This run uses the ASAP7 PDK with modified .lib files. The gates' delay, capacitance and power values were changed, so the results differ from those of the original ASAP7. The other PDK files (.lef, .gds, wire RC) are unchanged.

## src/rtl/power_iter_pkg.sv

```systemverilog
// Shared types for the power_iter block: FSM state encoding, the reset state,
// and a helper that picks the state entered when an operand pair is accepted.
package power_iter_pkg;

  typedef enum logic [1:0] {
    IDLE = 2'd0,
    CALC = 2'd1,
    DONE = 2'd2
  } state_t;

  localparam state_t STATE_RESET = IDLE;

  // A zero exponent has nothing to multiply, so the result (1) is ready at once.
  function automatic state_t accept_target(input logic n_is_zero);
    return n_is_zero ? DONE : CALC;
  endfunction

endpackage

```

## src/rtl/power_iter_mul.sv

```systemverilog
// Combinational W x W -> 2W unsigned multiplier. Kept in its own module so a
// DSP-mapped or pipelined variant can be dropped in without touching the
// sequencing in power_iter.
module power_iter_mul #(
  parameter int W = 8
) (
  input  logic [W-1:0]   a,
  input  logic [W-1:0]   b,
  output logic [2*W-1:0] p
);

  logic [2*W-1:0] a_ext;
  logic [2*W-1:0] b_ext;

  assign a_ext = {{W{1'b0}}, a};
  assign b_ext = {{W{1'b0}}, b};

  // Full-width product; the upper half is only used for overflow detection.
  assign p = a_ext * b_ext;

endmodule

```

## src/rtl/power_iter.sv

```systemverilog
// power_iter: iterative x^n mod 2^W with a runtime exponent, one multiply per
// cycle, valid/ready on both sides. Operands are captured at accept and the
// result is held under backpressure.
// Optional build macro: POWER_ITER_OVERFLOW_EN drives o_overflow with a sticky
// flag that is set when any intermediate product needs more than W bits.
module power_iter
  import power_iter_pkg::*;
#(
  parameter int W   = 8,
  parameter int N_W = 4
) (
  input  logic           i_clk,
  input  logic           i_arst_n,
  input  logic [W-1:0]   i_x,
  input  logic [N_W-1:0] i_n,
  input  logic           i_valid,
  output logic           o_ready,
  output logic [W-1:0]   o_xPower,
  output logic           o_valid,
  input  logic           i_ready,
  output logic           o_overflow
);

  state_t         state_q;
  state_t         state_d;
  logic [W-1:0]   x_q;
  logic [W-1:0]   xPower_q;
  logic [N_W-1:0] count_q;
  logic [2*W-1:0] prod;
  logic           accept;
  logic           in_calc;
  logic           last_calc;

  // Ready in IDLE, or in DONE when the consumer takes the result this cycle
  // so a new pair can follow back-to-back.
  assign o_ready   = (state_q == IDLE) || ((state_q == DONE) && i_ready);
  assign accept    = i_valid && o_ready;
  assign in_calc   = (state_q == CALC);
  assign last_calc = in_calc && (count_q == N_W'(1));

  assign o_valid   = (state_q == DONE);
  assign o_xPower  = xPower_q;

  power_iter_mul #(
    .W (W)
  ) u_mul (
    .a (xPower_q),
    .b (x_q),
    .p (prod)
  );

  // State register.
  always_ff @(posedge i_clk or negedge i_arst_n) begin
    if (!i_arst_n) begin
      state_q <= STATE_RESET;
    end else begin
      state_q <= state_d;
    end
  end

  // Next-state logic.
  always_comb begin
    state_d = state_q;
    case (state_q)
      IDLE: begin
        if (accept) begin
          state_d = accept_target(i_n == '0);
        end
      end
      CALC: begin
        if (last_calc) begin
          state_d = DONE;
        end
      end
      DONE: begin
        if (accept) begin
          state_d = accept_target(i_n == '0);
        end else if (i_ready) begin
          state_d = IDLE;
        end
      end
      default: begin
        state_d = STATE_RESET;
      end
    endcase
  end

  // Operand capture at accept, then one multiply and one decrement per CALC cycle.
  // count_q is at least 1 whenever CALC is active, so the decrement never wraps.
  always_ff @(posedge i_clk or negedge i_arst_n) begin
    if (!i_arst_n) begin
      x_q      <= '0;
      count_q  <= '0;
      xPower_q <= W'(1);
    end else if (accept) begin
      x_q      <= i_x;
      count_q  <= i_n;
      xPower_q <= W'(1);
    end else if (in_calc) begin
      xPower_q <= prod[W-1:0];
      count_q  <= count_q - N_W'(1);
    end
  end

`ifdef POWER_ITER_OVERFLOW_EN
  logic overflow_q;

  // Sticky per-operation overflow: cleared on accept, set by any wide product.
  always_ff @(posedge i_clk or negedge i_arst_n) begin
    if (!i_arst_n) begin
      overflow_q <= 1'b0;
    end else if (accept) begin
      overflow_q <= 1'b0;
    end else if (in_calc && (|prod[2*W-1:W])) begin
      overflow_q <= 1'b1;
    end
  end

  assign o_overflow = overflow_q;
`else
  logic unused_prod_hi;

  // Without overflow tracking the upper product half has no consumer.
  assign unused_prod_hi = |prod[2*W-1:W];
  assign o_overflow     = 1'b0;
`endif

endmodule

```

## config.mk

```make
export PLATFORM = asap7
export DESIGN_NAME = power_iter
export DESIGN_NICKNAME = d
export VERILOG_FILES = /design/src/rtl/power_iter_pkg.sv /design/src/rtl/power_iter_mul.sv /design/src/rtl/power_iter.sv
export SDC_FILE = /design/constraint.sdc
export NUM_CORES = 1
export LEC_CHECK = 0
export BUFFER_PORTS_ARGS = -buffer_cell BUFx2_ASAP7_75t_R
export CORE_ASPECT_RATIO = 1.5
export CORE_MARGIN = 1
export CORE_UTILIZATION = 45
export CORNER = TC
export CTS_BUF_LIST = BUFx16f_ASAP7_75t_R
export DETAILED_ROUTE_END_ITERATION = 8
export PLACE_DENSITY = 0.63
export RECOVER_POWER = 50
export SLEW_MARGIN = 5
export SYNTH_ARGS = -nofsm -noshare
export SYNTH_HDL_FRONTEND = slang
export SYNTH_SLANG_ARGS = --single-unit
export TC_NLDM_LIB_FILES = /design/modified/asap7sc7p5t_AO_RVT_TT_nldm_211120.lib /design/modified/asap7sc7p5t_INVBUF_RVT_TT_nldm_220122.lib /design/modified/asap7sc7p5t_OA_RVT_TT_nldm_211120.lib /design/modified/asap7sc7p5t_SIMPLE_RVT_TT_nldm_211120.lib /design/modified/asap7sc7p5t_SEQ_RVT_TT_nldm_220123.lib
```

## constraint.sdc

```tcl
# times in ps, capacitances in fF
create_clock -name i_clk -period 480 [get_ports i_clk]
set_clock_uncertainty 15 [all_clocks]
set_input_delay 96 -clock i_clk [delete_from_list [all_inputs] [get_ports i_clk]]
set_output_delay 96 -clock i_clk [all_outputs]
set_load 5 [all_outputs]
```

## asap7_excerpts/config.mk

```make
# From asap7/config.mk (excerpt)
# The design's config.mk overrides what is set with ?=.
export DONT_USE_CELLS          = *x1p*_ASAP7* *xp*_ASAP7*
export DONT_USE_CELLS          += SDF* ICG*
export IO_PLACER_H             ?= M4
export IO_PLACER_V             ?= M5
export PLACE_DENSITY ?= 0.60
export MIN_ROUTING_LAYER       ?= M2
export MIN_CLK_ROUTING_LAYER   ?= M4
export MAX_ROUTING_LAYER       ?= M7
```

## asap7_excerpts/tech.lef

```lef
# From asap7/lef/asap7_tech_1x_201209.lef (excerpt)
LAYER M1
  TYPE ROUTING ;
  DIRECTION VERTICAL ;
  PITCH 0.036 ;
  WIDTH 0.018 ;
END M1
LAYER M2
  TYPE ROUTING ;
  DIRECTION HORIZONTAL ;
  WIDTH 0.018 ;
  PITCH 0.045 0.036 ;
END M2
LAYER M3
  TYPE ROUTING ;
  DIRECTION VERTICAL ;
  PITCH 0.036 ;
  WIDTH 0.018 ;
END M3
LAYER M4
  TYPE ROUTING ;
  DIRECTION HORIZONTAL ;
  PITCH 0.048 ;
  WIDTH 0.024 ;
END M4
LAYER M5
  TYPE ROUTING ;
  DIRECTION VERTICAL ;
  PITCH 0.048 ;
  WIDTH 0.024 ;
END M5
LAYER M6
  TYPE ROUTING ;
  DIRECTION HORIZONTAL ;
  PITCH 0.064 ;
  WIDTH 0.032 ;
END M6
LAYER M7
  TYPE ROUTING ;
  DIRECTION VERTICAL ;
  PITCH 0.064 ;
  WIDTH 0.032 ;
  TYPE ROUTING ;
  DIRECTION VERTICAL ;
END M7
# From asap7/lef/asap7sc7p5t_28_R_1x_220121a.lef (excerpt)
SITE asap7sc7p5t
  CLASS CORE ;
  SIZE 0.054 BY 0.270 ;
END asap7sc7p5t
```

## asap7_excerpts/setRC.tcl

```tcl
# From asap7/setRC.tcl (excerpt)
# kohm/um and fF/um, for estimates until the routed wires are extracted.
set_layer_rc -layer M2 -resistance 4.62311E-02 -capacitance 1.84542E-01
set_layer_rc -layer M3 -resistance 3.63251E-02 -capacitance 1.53955E-01
set_layer_rc -layer M4 -resistance 2.03083E-02 -capacitance 1.89434E-01
set_layer_rc -layer M5 -resistance 1.93005E-02 -capacitance 1.71593E-01
set_layer_rc -layer M6 -resistance 1.18619E-02 -capacitance 1.76146E-01
set_layer_rc -layer M7 -resistance 1.25311E-02 -capacitance 1.47030E-01
set_wire_rc -signal -resistance 3.23151E-02 -capacitance 1.73323E-01
set_wire_rc -clock -resistance 5.13971E-02 -capacitance 1.44549E-01
```

## asap7_excerpts/modified/cells.lib

```liberty
/* modified .lib (not the original values) */
/* An excerpt, not the whole library; the values are the modified ones that the flow read. Cells:
   for some kinds of gate, the type with the most instances after synthesis. Some cells of the worst
   setup path after synthesis are included. Delay tables are given for some arcs of that path, cut
   to the rows and columns near its slews and loads. Where several tables fit an arc's edges, the
   slowest sets its delay; tables that set no delay on this path are left out. The other tables are
   samples, cut to their first index points. Units and nominal conditions, the same in each file,
   are given once. Other cells, attributes and tables are omitted. */
/* /design/modified/asap7sc7p5t_AO_RVT_TT_nldm_211120.lib (modified) */
library (asap7sc7p5t_AO_RVT_TT_nldm_211120) {
  delay_model : table_lookup;
  capacitive_load_unit (1,ff);
  leakage_power_unit : "1pW";
  time_unit : "1ps";
  voltage_unit : "1V";
  input_threshold_pct_fall : 50;
  input_threshold_pct_rise : 50;
  nom_voltage : 0.7;
  output_threshold_pct_fall : 50;
  output_threshold_pct_rise : 50;
  slew_lower_threshold_pct_fall : 10;
  slew_lower_threshold_pct_rise : 10;
  slew_upper_threshold_pct_fall : 90;
  slew_upper_threshold_pct_rise : 90;
  lu_table_template (delay_template_7x7_x1) {
    variable_1 : input_net_transition;
    variable_2 : total_output_net_capacitance;
  }
  cell (AO21x1_ASAP7_75t_R) {
    area : 0.08748;
    leakage_power () {
      value : 118.906;
    }
    pin (Y) {
      direction : output;
      function : "(A1 * A2) + (B)";
      timing () {
        related_pin : "A1";
        timing_sense : positive_unate;
        timing_type : combinational;
        cell_rise (delay_template_7x7_x1) {
          index_1 ("5, 10, 20");
          index_2 ("0.72, 1.44, 2.88");
          values ( \
            "14.9774, 17.917, 23.2587", \
            "15.9726, 18.9108, 24.2476", \
            "17.8006, 20.742, 26.0896" \
          );
        }
      }
    }
    pin (A1) {
      direction : input;
      capacitance : 0.483742;
    }
    pin (A2) {
      direction : input;
      capacitance : 0.495917;
    }
    pin (B) {
      direction : input;
      capacitance : 0.496541;
    }
  }
}
/* /design/modified/asap7sc7p5t_INVBUF_RVT_TT_nldm_220122.lib (modified) */
library (asap7sc7p5t_INVBUF_RVT_TT_nldm_211120) {
  lu_table_template (delay_template_7x7_x1) {
    variable_1 : input_net_transition;
    variable_2 : total_output_net_capacitance;
  }
  cell (BUFx2_ASAP7_75t_R) {
    area : 0.0729;
    leakage_power () {
      value : 73.67;
    }
    pin (Y) {
      direction : output;
      function : "A";
    }
    pin (A) {
      direction : input;
      capacitance : 0.373995;
    }
  }
  cell (BUFx4f_ASAP7_75t_R) {
    area : 0.11664;
    pin (Y) {
      direction : output;
      function : "A";
      timing () {
        related_pin : "A";
        timing_sense : positive_unate;
        timing_type : combinational;
        cell_fall (delay_template_7x7_x1) {
          index_1 ("20, 40, 80");
          index_2 ("5.76, 11.52");
          values ( \
            "24.9032, 29.9026", \
            "30.9919, 36.0858", \
            "39.3692, 44.6176" \
          );
        }
      }
    }
    pin (A) {
      direction : input;
      capacitance : 0.702933;
    }
  }
  cell (INVx1_ASAP7_75t_R) {
    area : 0.04374;
    leakage_power () {
      value : 32.23;
    }
    pin (Y) {
      direction : output;
      function : "!A";
      timing () {
        related_pin : "A";
        timing_sense : negative_unate;
        timing_type : combinational;
        cell_rise (delay_template_7x7_x1) {
          index_1 ("10, 20, 40");
          index_2 ("1.44, 2.88");
          values ( \
            "10.8028, 16.101", \
            "14.1998, 19.6831", \
            "19.2497, 26.2596" \
          );
        }
      }
    }
    pin (A) {
      direction : input;
      capacitance : 0.446348;
    }
  }
}
/* /design/modified/asap7sc7p5t_OA_RVT_TT_nldm_211120.lib (modified) */
library (asap7sc7p5t_OA_RVT_TT_nldm_211120) {
  lu_table_template (delay_template_7x7_x1) {
    variable_1 : input_net_transition;
    variable_2 : total_output_net_capacitance;
  }
  cell (OAI21x1_ASAP7_75t_R) {
    area : 0.11664;
    leakage_power () {
      value : 72.8442;
    }
    pin (Y) {
      direction : output;
      function : "(!A1 * !A2) + (!B)";
      timing () {
        related_pin : "A2";
        timing_sense : negative_unate;
        timing_type : combinational;
        cell_rise (delay_template_7x7_x1) {
          index_1 ("10, 20, 40");
          index_2 ("0.72, 1.44, 2.88");
          values ( \
            "8.30054, 10.3198, 14.3301", \
            "10.0524, 12.2182, 16.2278", \
            "12.6173, 15.2024, 19.8149" \
          );
        }
      }
    }
    pin (A1) {
      direction : input;
      capacitance : 0.867672;
    }
    pin (A2) {
      direction : input;
      capacitance : 0.742948;
    }
    pin (B) {
      direction : input;
      capacitance : 0.975538;
    }
  }
}
/* /design/modified/asap7sc7p5t_SIMPLE_RVT_TT_nldm_211120.lib (modified) */
library (asap7sc7p5t_SIMPLE_RVT_TT_nldm_211120) {
  lu_table_template (delay_template_7x7_x1) {
    variable_1 : input_net_transition;
    variable_2 : total_output_net_capacitance;
  }
  power_lut_template (power_template_7x7_x1) {
    variable_1 : input_transition_time;
    variable_2 : total_output_net_capacitance;
  }
  cell (AND2x2_ASAP7_75t_R) {
    area : 0.08748;
    leakage_power () {
      value : 92.8673;
    }
    pin (Y) {
      direction : output;
      function : "(A * B)";
      timing () {
        related_pin : "A";
        timing_sense : positive_unate;
        timing_type : combinational;
        cell_rise (delay_template_7x7_x1) {
          index_1 ("5, 10");
          index_2 ("1.44, 2.88");
          values ( \
            "18.4443, 21.8454", \
            "19.594, 22.9849" \
          );
        }
      }
    }
    pin (A) {
      direction : input;
      capacitance : 0.468826;
    }
    pin (B) {
      direction : input;
      capacitance : 0.510532;
    }
  }
  cell (FAx1_ASAP7_75t_R) {
    area : 0.20412;
    leakage_power () {
      value : 135.801;
    }
    pin (CON) {
      direction : output;
      function : "(!A * !B) + (!A * !CI) + (!B * !CI)";
      timing () {
        related_pin : "B";
        timing_sense : negative_unate;
        timing_type : combinational;
        when : "(!A * CI)";
        cell_rise (delay_template_7x7_x1) {
          index_1 ("40, 80");
          index_2 ("0.72, 1.44");
          values ( \
            "29.1991, 34.7717", \
            "38.0066, 45.3709" \
          );
        }
      }
    }
    pin (SN) {
      direction : output;
      function : "(A * B * !CI) + (A * !B * CI) + (!A * B * CI) + (!A * !B * !CI)";
    }
    pin (A) {
      direction : input;
      capacitance : 1.77215;
    }
    pin (B) {
      direction : input;
      capacitance : 1.93681;
    }
    pin (CI) {
      direction : input;
      capacitance : 1.44963;
    }
  }
  cell (NAND2x1_ASAP7_75t_R) {
    area : 0.08748;
    leakage_power () {
      value : 89.4108;
    }
    pin (Y) {
      direction : output;
      function : "(!A) + (!B)";
      timing () {
        related_pin : "B";
        timing_sense : negative_unate;
        timing_type : combinational;
        cell_fall (delay_template_7x7_x1) {
          index_1 ("20, 40");
          index_2 ("0.72, 1.44");
          values ( \
            "11.2374, 14.4197", \
            "14.1941, 18.5891" \
          );
        }
      }
    }
    pin (A) {
      direction : input;
      capacitance : 0.772343;
    }
    pin (B) {
      direction : input;
      capacitance : 0.772458;
    }
  }
  cell (NOR2x1_ASAP7_75t_R) {
    area : 0.08748;
    leakage_power () {
      value : 40.2108;
    }
    pin (Y) {
      direction : output;
      function : "(!A * !B)";
      timing () {
        related_pin : "B";
        timing_sense : negative_unate;
        timing_type : combinational;
        cell_rise (delay_template_7x7_x1) {
          index_1 ("10, 20, 40");
          index_2 ("1.44, 2.88");
          values ( \
            "14.5115, 20.9445", \
            "18.0407, 24.6502", \
            "23.2718, 31.7611" \
          );
        }
      }
      internal_power () {
        related_pin : "B";
        rise_power (power_template_7x7_x1) {
          index_1 ("5, 10, 20");
          index_2 ("0.72, 1.44");
          values ( \
            "0.273697, 0.279061", \
            "0.26502, 0.273274", \
            "0.259062, 0.26346" \
          );
        }
      }
    }
    pin (A) {
      direction : input;
      capacitance : 0.821115;
    }
    pin (B) {
      direction : input;
      capacitance : 0.834088;
    }
  }
  cell (OR2x2_ASAP7_75t_R) {
    area : 0.08748;
    leakage_power () {
      value : 127.658;
    }
    pin (Y) {
      direction : output;
      function : "(A) + (B)";
      timing () {
        related_pin : "A";
        timing_sense : positive_unate;
        timing_type : combinational;
        cell_rise (delay_template_7x7_x1) {
          index_1 ("5, 10, 20");
          index_2 ("1.44, 2.88");
          values ( \
            "15.8866, 18.7834", \
            "17.4014, 20.3119", \
            "20.2927, 23.1656" \
          );
        }
      }
    }
    pin (A) {
      direction : input;
      capacitance : 0.359769;
    }
    pin (B) {
      direction : input;
      capacitance : 0.369742;
    }
  }
  cell (TIEHIx1_ASAP7_75t_R) {
    area : 0.04374;
    leakage_power () {
      value : 0.701466;
    }
    pin (H) {
      direction : output;
      function : "1";
    }
  }
  cell (XNOR2x2_ASAP7_75t_R) {
    area : 0.16038;
    leakage_power () {
      value : 134.826;
    }
    pin (Y) {
      direction : output;
      function : "(A * B) + (!A * !B)";
      timing () {
        related_pin : "A";
        timing_sense : positive_unate;
        timing_type : combinational;
        when : "B";
        cell_fall (delay_template_7x7_x1) {
          index_1 ("5, 10");
          index_2 ("1.44, 2.88, 5.76");
          values ( \
            "25.008, 28.3883, 33.8925", \
            "26.2366, 29.6117, 35.1412" \
          );
        }
      }
      internal_power () {
        related_pin : "B";
        when : "!A";
        rise_power (power_template_7x7_x1) {
          index_1 ("5, 10, 20");
          index_2 ("1.44, 2.88, 5.76");
          values ( \
            "0.381959, 0.388073, 0.39408", \
            "0.378871, 0.384731, 0.390519", \
            "0.374324, 0.380184, 0.3863" \
          );
        }
      }
    }
    pin (A) {
      direction : input;
      capacitance : 0.700312;
    }
    pin (B) {
      direction : input;
      capacitance : 0.677051;
    }
  }
}
/* /design/modified/asap7sc7p5t_SEQ_RVT_TT_nldm_220123.lib (modified) */
library (asap7sc7p5t_SEQ_RVT_TT_nldm_220123) {
  lu_table_template (delay_template_7x7) {
    variable_1 : input_net_transition;
    variable_2 : total_output_net_capacitance;
  }
  power_lut_template (passive_power_template_7x1) {
    variable_1 : input_transition_time;
  }
  cell (DFFASRHQNx1_ASAP7_75t_R) {
    area : 0.37908;
    leakage_power () {
      value : 141.392;
    }
    pin (QN) {
      direction : output;
      function : "IQN";
      timing () {
        related_pin : "CLK";
        timing_sense : non_unate;
        timing_type : rising_edge;
        cell_fall (delay_template_7x7) {
          index_1 ("5, 10");
          index_2 ("1.44, 2.88");
          values ( \
            "51.7384, 59.8223", \
            "53.2735, 61.3614" \
          );
        }
      }
    }
    pin (CLK) {
      direction : input;
      capacitance : 0.36569;
      internal_power () {
        when : "(!D * !RESETN * !SETN * !QN)";
        rise_power (passive_power_template_7x1) {
          index_1 ("5, 10, 20");
          values ( \
            "0.242983, 0.240338, 0.235897" \
          );
        }
      }
    }
    pin (D) {
      direction : input;
      capacitance : 0.443726;
    }
    pin (RESETN) {
      direction : input;
      capacitance : 0.584434;
    }
    pin (SETN) {
      direction : input;
      capacitance : 0.852766;
    }
    ff (IQN,IQNN) {
      clear : "!SETN";
      clocked_on : "CLK";
      next_state : "!D";
      preset : "!RESETN";
    }
  }
}
```

(results with the modified .lib)
== Yosys cells after proc, flatten, opt, wreduce, memory -nomap -nowiden ==
Index checks and enable logic that the tools add are counted.
Operators by class
  reduce and logical (&&, ||, !) cells: 8
  shift-type cells: 0
  multiply operators: 1
  $add $sub $neg: 1
  bitwise gates (word level): 0
  mux-type cells: 10
  $lt $le $gt $ge: 0
  equality and inequality tests: 6
  div/mod/pow operators: 0
Operator list (number)
  8-bit 2-to-1 mux: 2
  2-bit 2-to-1 mux: 5
  8-bit by 8-bit multiplier with 8-bit output: 1
  4-bit 2-to-1 mux: 2
  2-bit case mux with 3 select lines: 1
  4-bit by 1-bit == test with 1-bit output, second input constant: 1
  4-bit logical NOT: 1
  4-bit by 1-bit subtractor with 4-bit output, second input constant: 1
  1-bit logical AND: 3
  3-bit by 1-bit != test with 1-bit output, second input constant: 1
  3-bit AND reduction: 1
  2-bit by 1-bit == test with 1-bit output, second input constant: 1
  2-bit == test, second input constant: 1
  2-bit logical NOT: 1
  2-bit by 1-bit != test with 1-bit output, second input constant: 1
  2-bit != test, second input constant: 1
  2-bit nonzero test: 1
  1-bit logical OR: 1
Storage, ports and cells
  input bits: 16
  bits in latches: 0
  memories: 0
  word-level logic and storage cells: 30
  register bits after elaboration: 22
  bits in read-only memories: 0
  bits in writable memories: 0

== Depth between registers and ports, before layout ==
  word-level depth: 6
  gate-level depth with buffers: 15
  mapped depth without buffers: 13

== Modules after synthesis ==
Synthesis repeated with hierarchy kept, for this count alone.
Second synthesis, totals
  cells, all modules: 409
  area total of the unflattened synthesis: 49.018 um^2
Modules (own cells, without submodules)
  power_iter_mul: instances 1, cells each 294, area each 32.557 um^2
  power_iter: instances 1, cells each 115, area each 16.461 um^2

== Least setup slack after synthesis ==
OpenSTA, ideal clock, no wires.
  path kind: reg-to-reg
  from: register xPower_q[0], in the netlist o_xPower[0]
  to: register xPower_q[7], in the netlist o_xPower[7]
  arrival: 427.1 ps
  path slack: 20.8 ps
  stages on the path, launching flop included: 15
  required time: 448.0 ps
  cell sequence: DFFASRHQNx1 -> BUFx4f -> NOR2x1 -> NAND2x1 -> INVx1 -> FAx1 -> XOR2x2 -> FAx1 -> FAx1 -> INVx1 -> MAJx2 -> MAJx2 -> XNOR2x2 -> XNOR2x1 -> OAI21x1
On the way
  longest elaborated chain between the ends: 3
RTL lines
  start: declaration: line power_iter.sv:27  | logic [W-1:0] xPower_q;
  start signal: assignment: line power_iter.sv:100  | xPower_q <= prod[W-1:0];
  8-bit by 8-bit multiplier with 8-bit output: line power_iter_mul.sv:19  | assign p = a_ext * b_ext;
  8-bit 2-to-1 mux: line power_iter.sv:99  | end else if (in_calc) begin
  8-bit 2-to-1 mux: line power_iter.sv:95  | end else if (accept) begin
No other way between the ends. The select of a mux whose other input is x is not followed.
A chain may end at the register's enable or synchronous reset.

== Final worst setup path ==
  from: register xPower_q[2], in the netlist o_xPower[2]
  to: register xPower_q[7], in the netlist o_xPower[7]
Same word-level chain as after synthesis.

== Cells and area after synthesis, for the excerpt's cell types ==
Instances and area
  NOR2x1: number 41, area of all instances 3.587 um^2
  DFFASRHQNx1: number 22, area of all instances 8.340 um^2
  INVx1: number 18, area of all instances 0.787 um^2
  XNOR2x2: number 15, area of all instances 2.406 um^2
  AO21x1: number 12, area of all instances 1.050 um^2
  FAx1: number 11, area of all instances 2.245 um^2
  BUFx2: number 11, area of all instances 0.802 um^2
  AND2x2: number 9, area of all instances 0.787 um^2
  NAND2x1: number 7, area of all instances 0.612 um^2
  OR2x2: number 6, area of all instances 0.525 um^2
  OAI21x1: number 5, area of all instances 0.583 um^2
  BUFx4f: number 3, area of all instances 0.350 um^2
  TIEHIx1: number 1, area of all instances 0.044 um^2
  types not in the excerpt (25): number 63, area of all instances 8.106 um^2
  total: number 224, area of all instances 30.224 um^2

== Slew, load and delay along the worst setup path after synthesis ==
OpenSTA, ideal clock, no wires.
Start of the path
  path kind: reg-to-reg
  clock arrival at the launching flip-flop: 0.0 ps
Arcs
  DFFASRHQNx1: timing arc CLK -> QN, edge in and out rise -> fall, slew at the input 0.0 ps, load 2.36 fF, cell delay 55.3 ps, output arrival 55.3 ps
  BUFx4f: timing arc A -> Y, edge in and out fall -> fall, slew at the input 30.6 ps, load 6.21 fF, cell delay 28.5 ps, output arrival 83.9 ps
  NOR2x1: timing arc B -> Y, edge in and out fall -> rise, slew at the input 14.9 ps, load 2.20 fF, cell delay 19.7 ps, output arrival 103.5 ps
  NAND2x1: timing arc B -> Y, edge in and out rise -> fall, slew at the input 27.8 ps, load 0.45 fF, cell delay 11.0 ps, output arrival 114.5 ps
  INVx1: timing arc A -> Y, edge in and out fall -> rise, slew at the input 12.4 ps, load 1.94 fF, cell delay 13.4 ps, output arrival 128.0 ps
  FAx1: timing arc B -> SN, edge in and out rise -> fall, slew at the input 18.7 ps, load 1.53 fF, cell delay 52.4 ps, output arrival 180.4 ps
  XOR2x2: timing arc B -> Y, edge in and out fall -> rise, slew at the input 38.6 ps, load 1.45 fF, cell delay 40.2 ps, output arrival 220.5 ps
  FAx1: timing arc CI -> SN, edge in and out rise -> fall, slew at the input 12.5 ps, load 1.94 fF, cell delay 57.6 ps, output arrival 278.2 ps
  FAx1: timing arc B -> CON, edge in and out fall -> rise, slew at the input 43.6 ps, load 0.45 fF, cell delay 27.8 ps, output arrival 306.0 ps
  INVx1: timing arc A -> Y, edge in and out rise -> fall, slew at the input 33.6 ps, load 2.03 fF, cell delay 17.6 ps, output arrival 323.6 ps
  MAJx2: timing arc A -> Y, edge in and out fall -> fall, slew at the input 19.8 ps, load 0.93 fF, cell delay 27.1 ps, output arrival 350.7 ps
  MAJx2: timing arc C -> Y, edge in and out fall -> fall, slew at the input 10.7 ps, load 0.70 fF, cell delay 25.2 ps, output arrival 375.9 ps
  XNOR2x2: timing arc A -> Y, edge in and out fall -> fall, slew at the input 9.6 ps, load 1.09 fF, cell delay 25.3 ps, output arrival 401.2 ps
  XNOR2x1: timing arc A -> Y, edge in and out fall -> fall, slew at the input 10.1 ps, load 0.74 fF, cell delay 18.1 ps, output arrival 419.3 ps
  OAI21x1: timing arc A2 -> Y, edge in and out fall -> rise, slew at the input 11.4 ps, load 0.44 fF, cell delay 7.8 ps, output arrival 427.1 ps
At the end point
  arrival: 427.1 ps
  required time: 448.0 ps
  path slack: 20.8 ps

(results with the modified .lib)
==> flow_summary.yaml <==
grt:
  grt_max_degree: 23
  overflow: 0
  grt_pass1_wl_um: 926
  track_usage_pct: 7.00
  first_global_vias: 2015
timing:
  drv_slew: 0
  tns_ps: 0
  period_minus_slack_ps: 472
  slew_headroom_pct: 68.2
  fmax_mhz: 2120
  setup_viol: 0
  fin_crit_sh_pct: 98.4
  worst_pin_slew_ps: 102
  rsz0062_at_grt: "yes"
  hold_violations: 0
power:
  powerDensity_nw_per_um2: 17700
  switching_power_uw: 255
  p_seq_share_pct: 16.8
  share_comb_of_total_power_pct: 73.5
  p_clk_share_pct: 9.7
  power.leakage_uw: 0.0163
  ir_drop_mv: 3.45
  switching_share_pct: 39.1
  power_uw: 654
  internal_power_uw: 398
final_layout:
  drive_gt1_share_pct: 38.0
  mostFrequentLayoutCell: "NOR2x1"
  finalNonFillerCells: 343
  stdcell_area_um2: 36.8
  syn_to_final_growth_pct: 21.9
  layout_common_cells: "39 x NOR2x1, 25 x BUFx2, 22 x DFFASRHQNx1, 22 x TIEHIx1, 21 x BUFx6f"
  nets: 299
  diodes: 0
die:
  fp.dieW_um: 8.69
  fp-row-count: 36
  num_io_pins: 27
  fp.dieArea_um2: 105
  die_h_um: 12.0
  start_util_pct: 46.8
  core_area_um2: 64.6
route:
  finalWirelength_um: 566
  vias: 1966
  drt_iter0_markers: 41
  wl_per_cell_um: 1.65
  antenna_left: 0
  via_per_inst: 5.73
  firstDrtPassIters: 2
  drc: 0
clocking:
  cts_buffer_depth: 2
  clk_pin_slew_ps: 10
  cts_root_buf: "BUFx16f"
  htree_levels: 1
  clkLatencyLatePin_ps: 34
  numCtsBuffers: 3
  cts_tree: "done"
  numClockSinks: 22
  postCtsHoldBufs: 0
placed_design:
  place_hpwl_um: 449
  gp_congestion: 0.529
  place_area_um2: 34.7
  place_inst: 332
  io_buffers: 25
logic_synthesis:
  syn_area_um2: 30.2
  avgSynthCellArea_um2: 0.135
  synthArstFlopShare_pct: 100
  synth-seq-area-share_pct: 27.6
  yosys_warnings: 1
  ys_ff_latch: 22
  synth_cell_types: 38
  ys.flop_type: "DFFASRHQNx1"
  syn-instance-count: 224
setup_path:
  r2r_setup_slack_ps: 8
  crit_type: "register to register"
  startpoint_type: "register"
  cp_num_buf_inv: 1
  cp_max_fo: 3
  max_stage_delay_ps: 62
  arrival_ps: 473
  cp_data_required_time_ps: 481
  cp-end-kind: "register"
  cpMaxStageDelayCell: "DFFASRHQNx1"
  critical_path.top_delay_family: "XOR/XNOR gates"
  crit_chain: "BUFx6f, NOR2x1, XNOR2x2, XNOR2x2, XNOR2x2, FAx1, FAx1, XOR2x2, XNOR2x1, XNOR2x1, XNOR2x2, XNOR2x2, XNOR2x1, OAI21x1"
  crit_path_frequent_cell: "XNOR2x2"
outcome:
  outcome: "finished clean"
flow_run:
  cap_violations: 0
min_path:
  min_path_type: "register to register"
[cells by family (layout without fill, tap and decap cells)]
kind of cell	count (synthesis)	count (layout)	synth area share, %
xor+xnor	31	31	16.8
buf+inv	44	70	10.9
compound gates	34	34	12.6
fa+ha+maj	14	14	8.73
other cells	2	23	0.289
simple gates	77	77	23.1
flops	22	22	27.6
[final cells by class]
class / count / area (µm²)
clock inverter: 1 / 0.0583
timing repair buffer: 46 / 4.88
sequential: 22 / 8.34
tap: 72 / 2.10
fill: 368 / 27.7
tie: 23 / 1.01
inverter: 20 / 0.904
clock buffer: 3 / 0.962
multi-input combinational: 156 / 18.6
[routing by layer]
layer	wire [µm]	track usage [%]	vias up	share of wire [%]
M2	185	12.9	1115	33
M3	322	16.8	98	57
M5	20	2.22	0	3.5
M1	-	-	732	-
M4	37	1.64	21	6.5
M7	0	0	-	0
M6	0	0	0	0
[sequential cells by signal, summed over array words and instances (netlist names)]
name / count
state_q: 2
o_xPower: 8
count_q: 4
x_q: 8
[metrics by stage]
step | worst slack (ps) | hold slack (ps) | utilization (%)
2_1_floorplan | 20.8 | 41.4 | -
3_3_place_gp | 1.25 | 45.5 | 53.8
3_5_place_dp | 0.950 | 45.2 | 53.8
4_1_cts | 4.78 | 45.1 | 55.4
5_1_grt | -2.28 | 48.6 | 57.0
6_report | 7.83 | 44.6 | 57.0
[final timing paths]
check | from | end | depth (start not counted)
setup / recovery | o_xPower[2] | o_xPower[7] | 14
hold / removal | o_xPower[7] | o_xPower[7] | 2
setup reg to reg | o_xPower[2] | o_xPower[7] | 14
hold reg to reg | o_xPower[7] | o_xPower[7] | 2
max in group asynchronous | i_arst_n | o_xPower[0] | 1
min in group asynchronous | i_arst_n | x_q[1] | 1
[power by group through the flow]
stage,clock [µW],sequential (µW),combinational [µW]
global route,65.4,112,504
detailed placement,0,114,458
CTS,63.5,114,459
floorplan,0,99.5,413
finish,63.2,110,481
global placement,0,114,456
[cells in the mapped netlist, types with 5 or more instances]
library cell   n  area, µm²
AND2x2         9      0.787
AO21x1        12       1.05
BUFx2         11      0.802
BUFx6f         6      0.875
DFFASRHQNx1   22       8.34
FAx1          11       2.25
INVx1         18      0.787
NAND2x1        7      0.612
NOR2x1        41       3.59
OAI21x1        5      0.583
OR2x2          6      0.525
XNOR2x1        7       1.22
XNOR2x2       15       2.41
XOR2x2         8       1.28
[worst register-to-register path: stages (launching register included)]
cell	delay [ps]
DFFASRHQNx1	62
BUFx6f	25
NOR2x1	16
XNOR2x2	36
XNOR2x2	26
XNOR2x2	34
FAx1	53
FAx1	29
XOR2x2	31
XNOR2x1	19
XNOR2x1	20
XNOR2x2	28
XNOR2x2	33
XNOR2x1	19
OAI21x1	8
[timing repair]
| action | 4_1_cts | 5_1_grt |
|---|---|---|
| resized for setup | 0 | 2 |
| setup endpoints to repair | 0 | 1 |
| setup buffers | 0 | 7 |
Power figures use the tool's default switching activity.
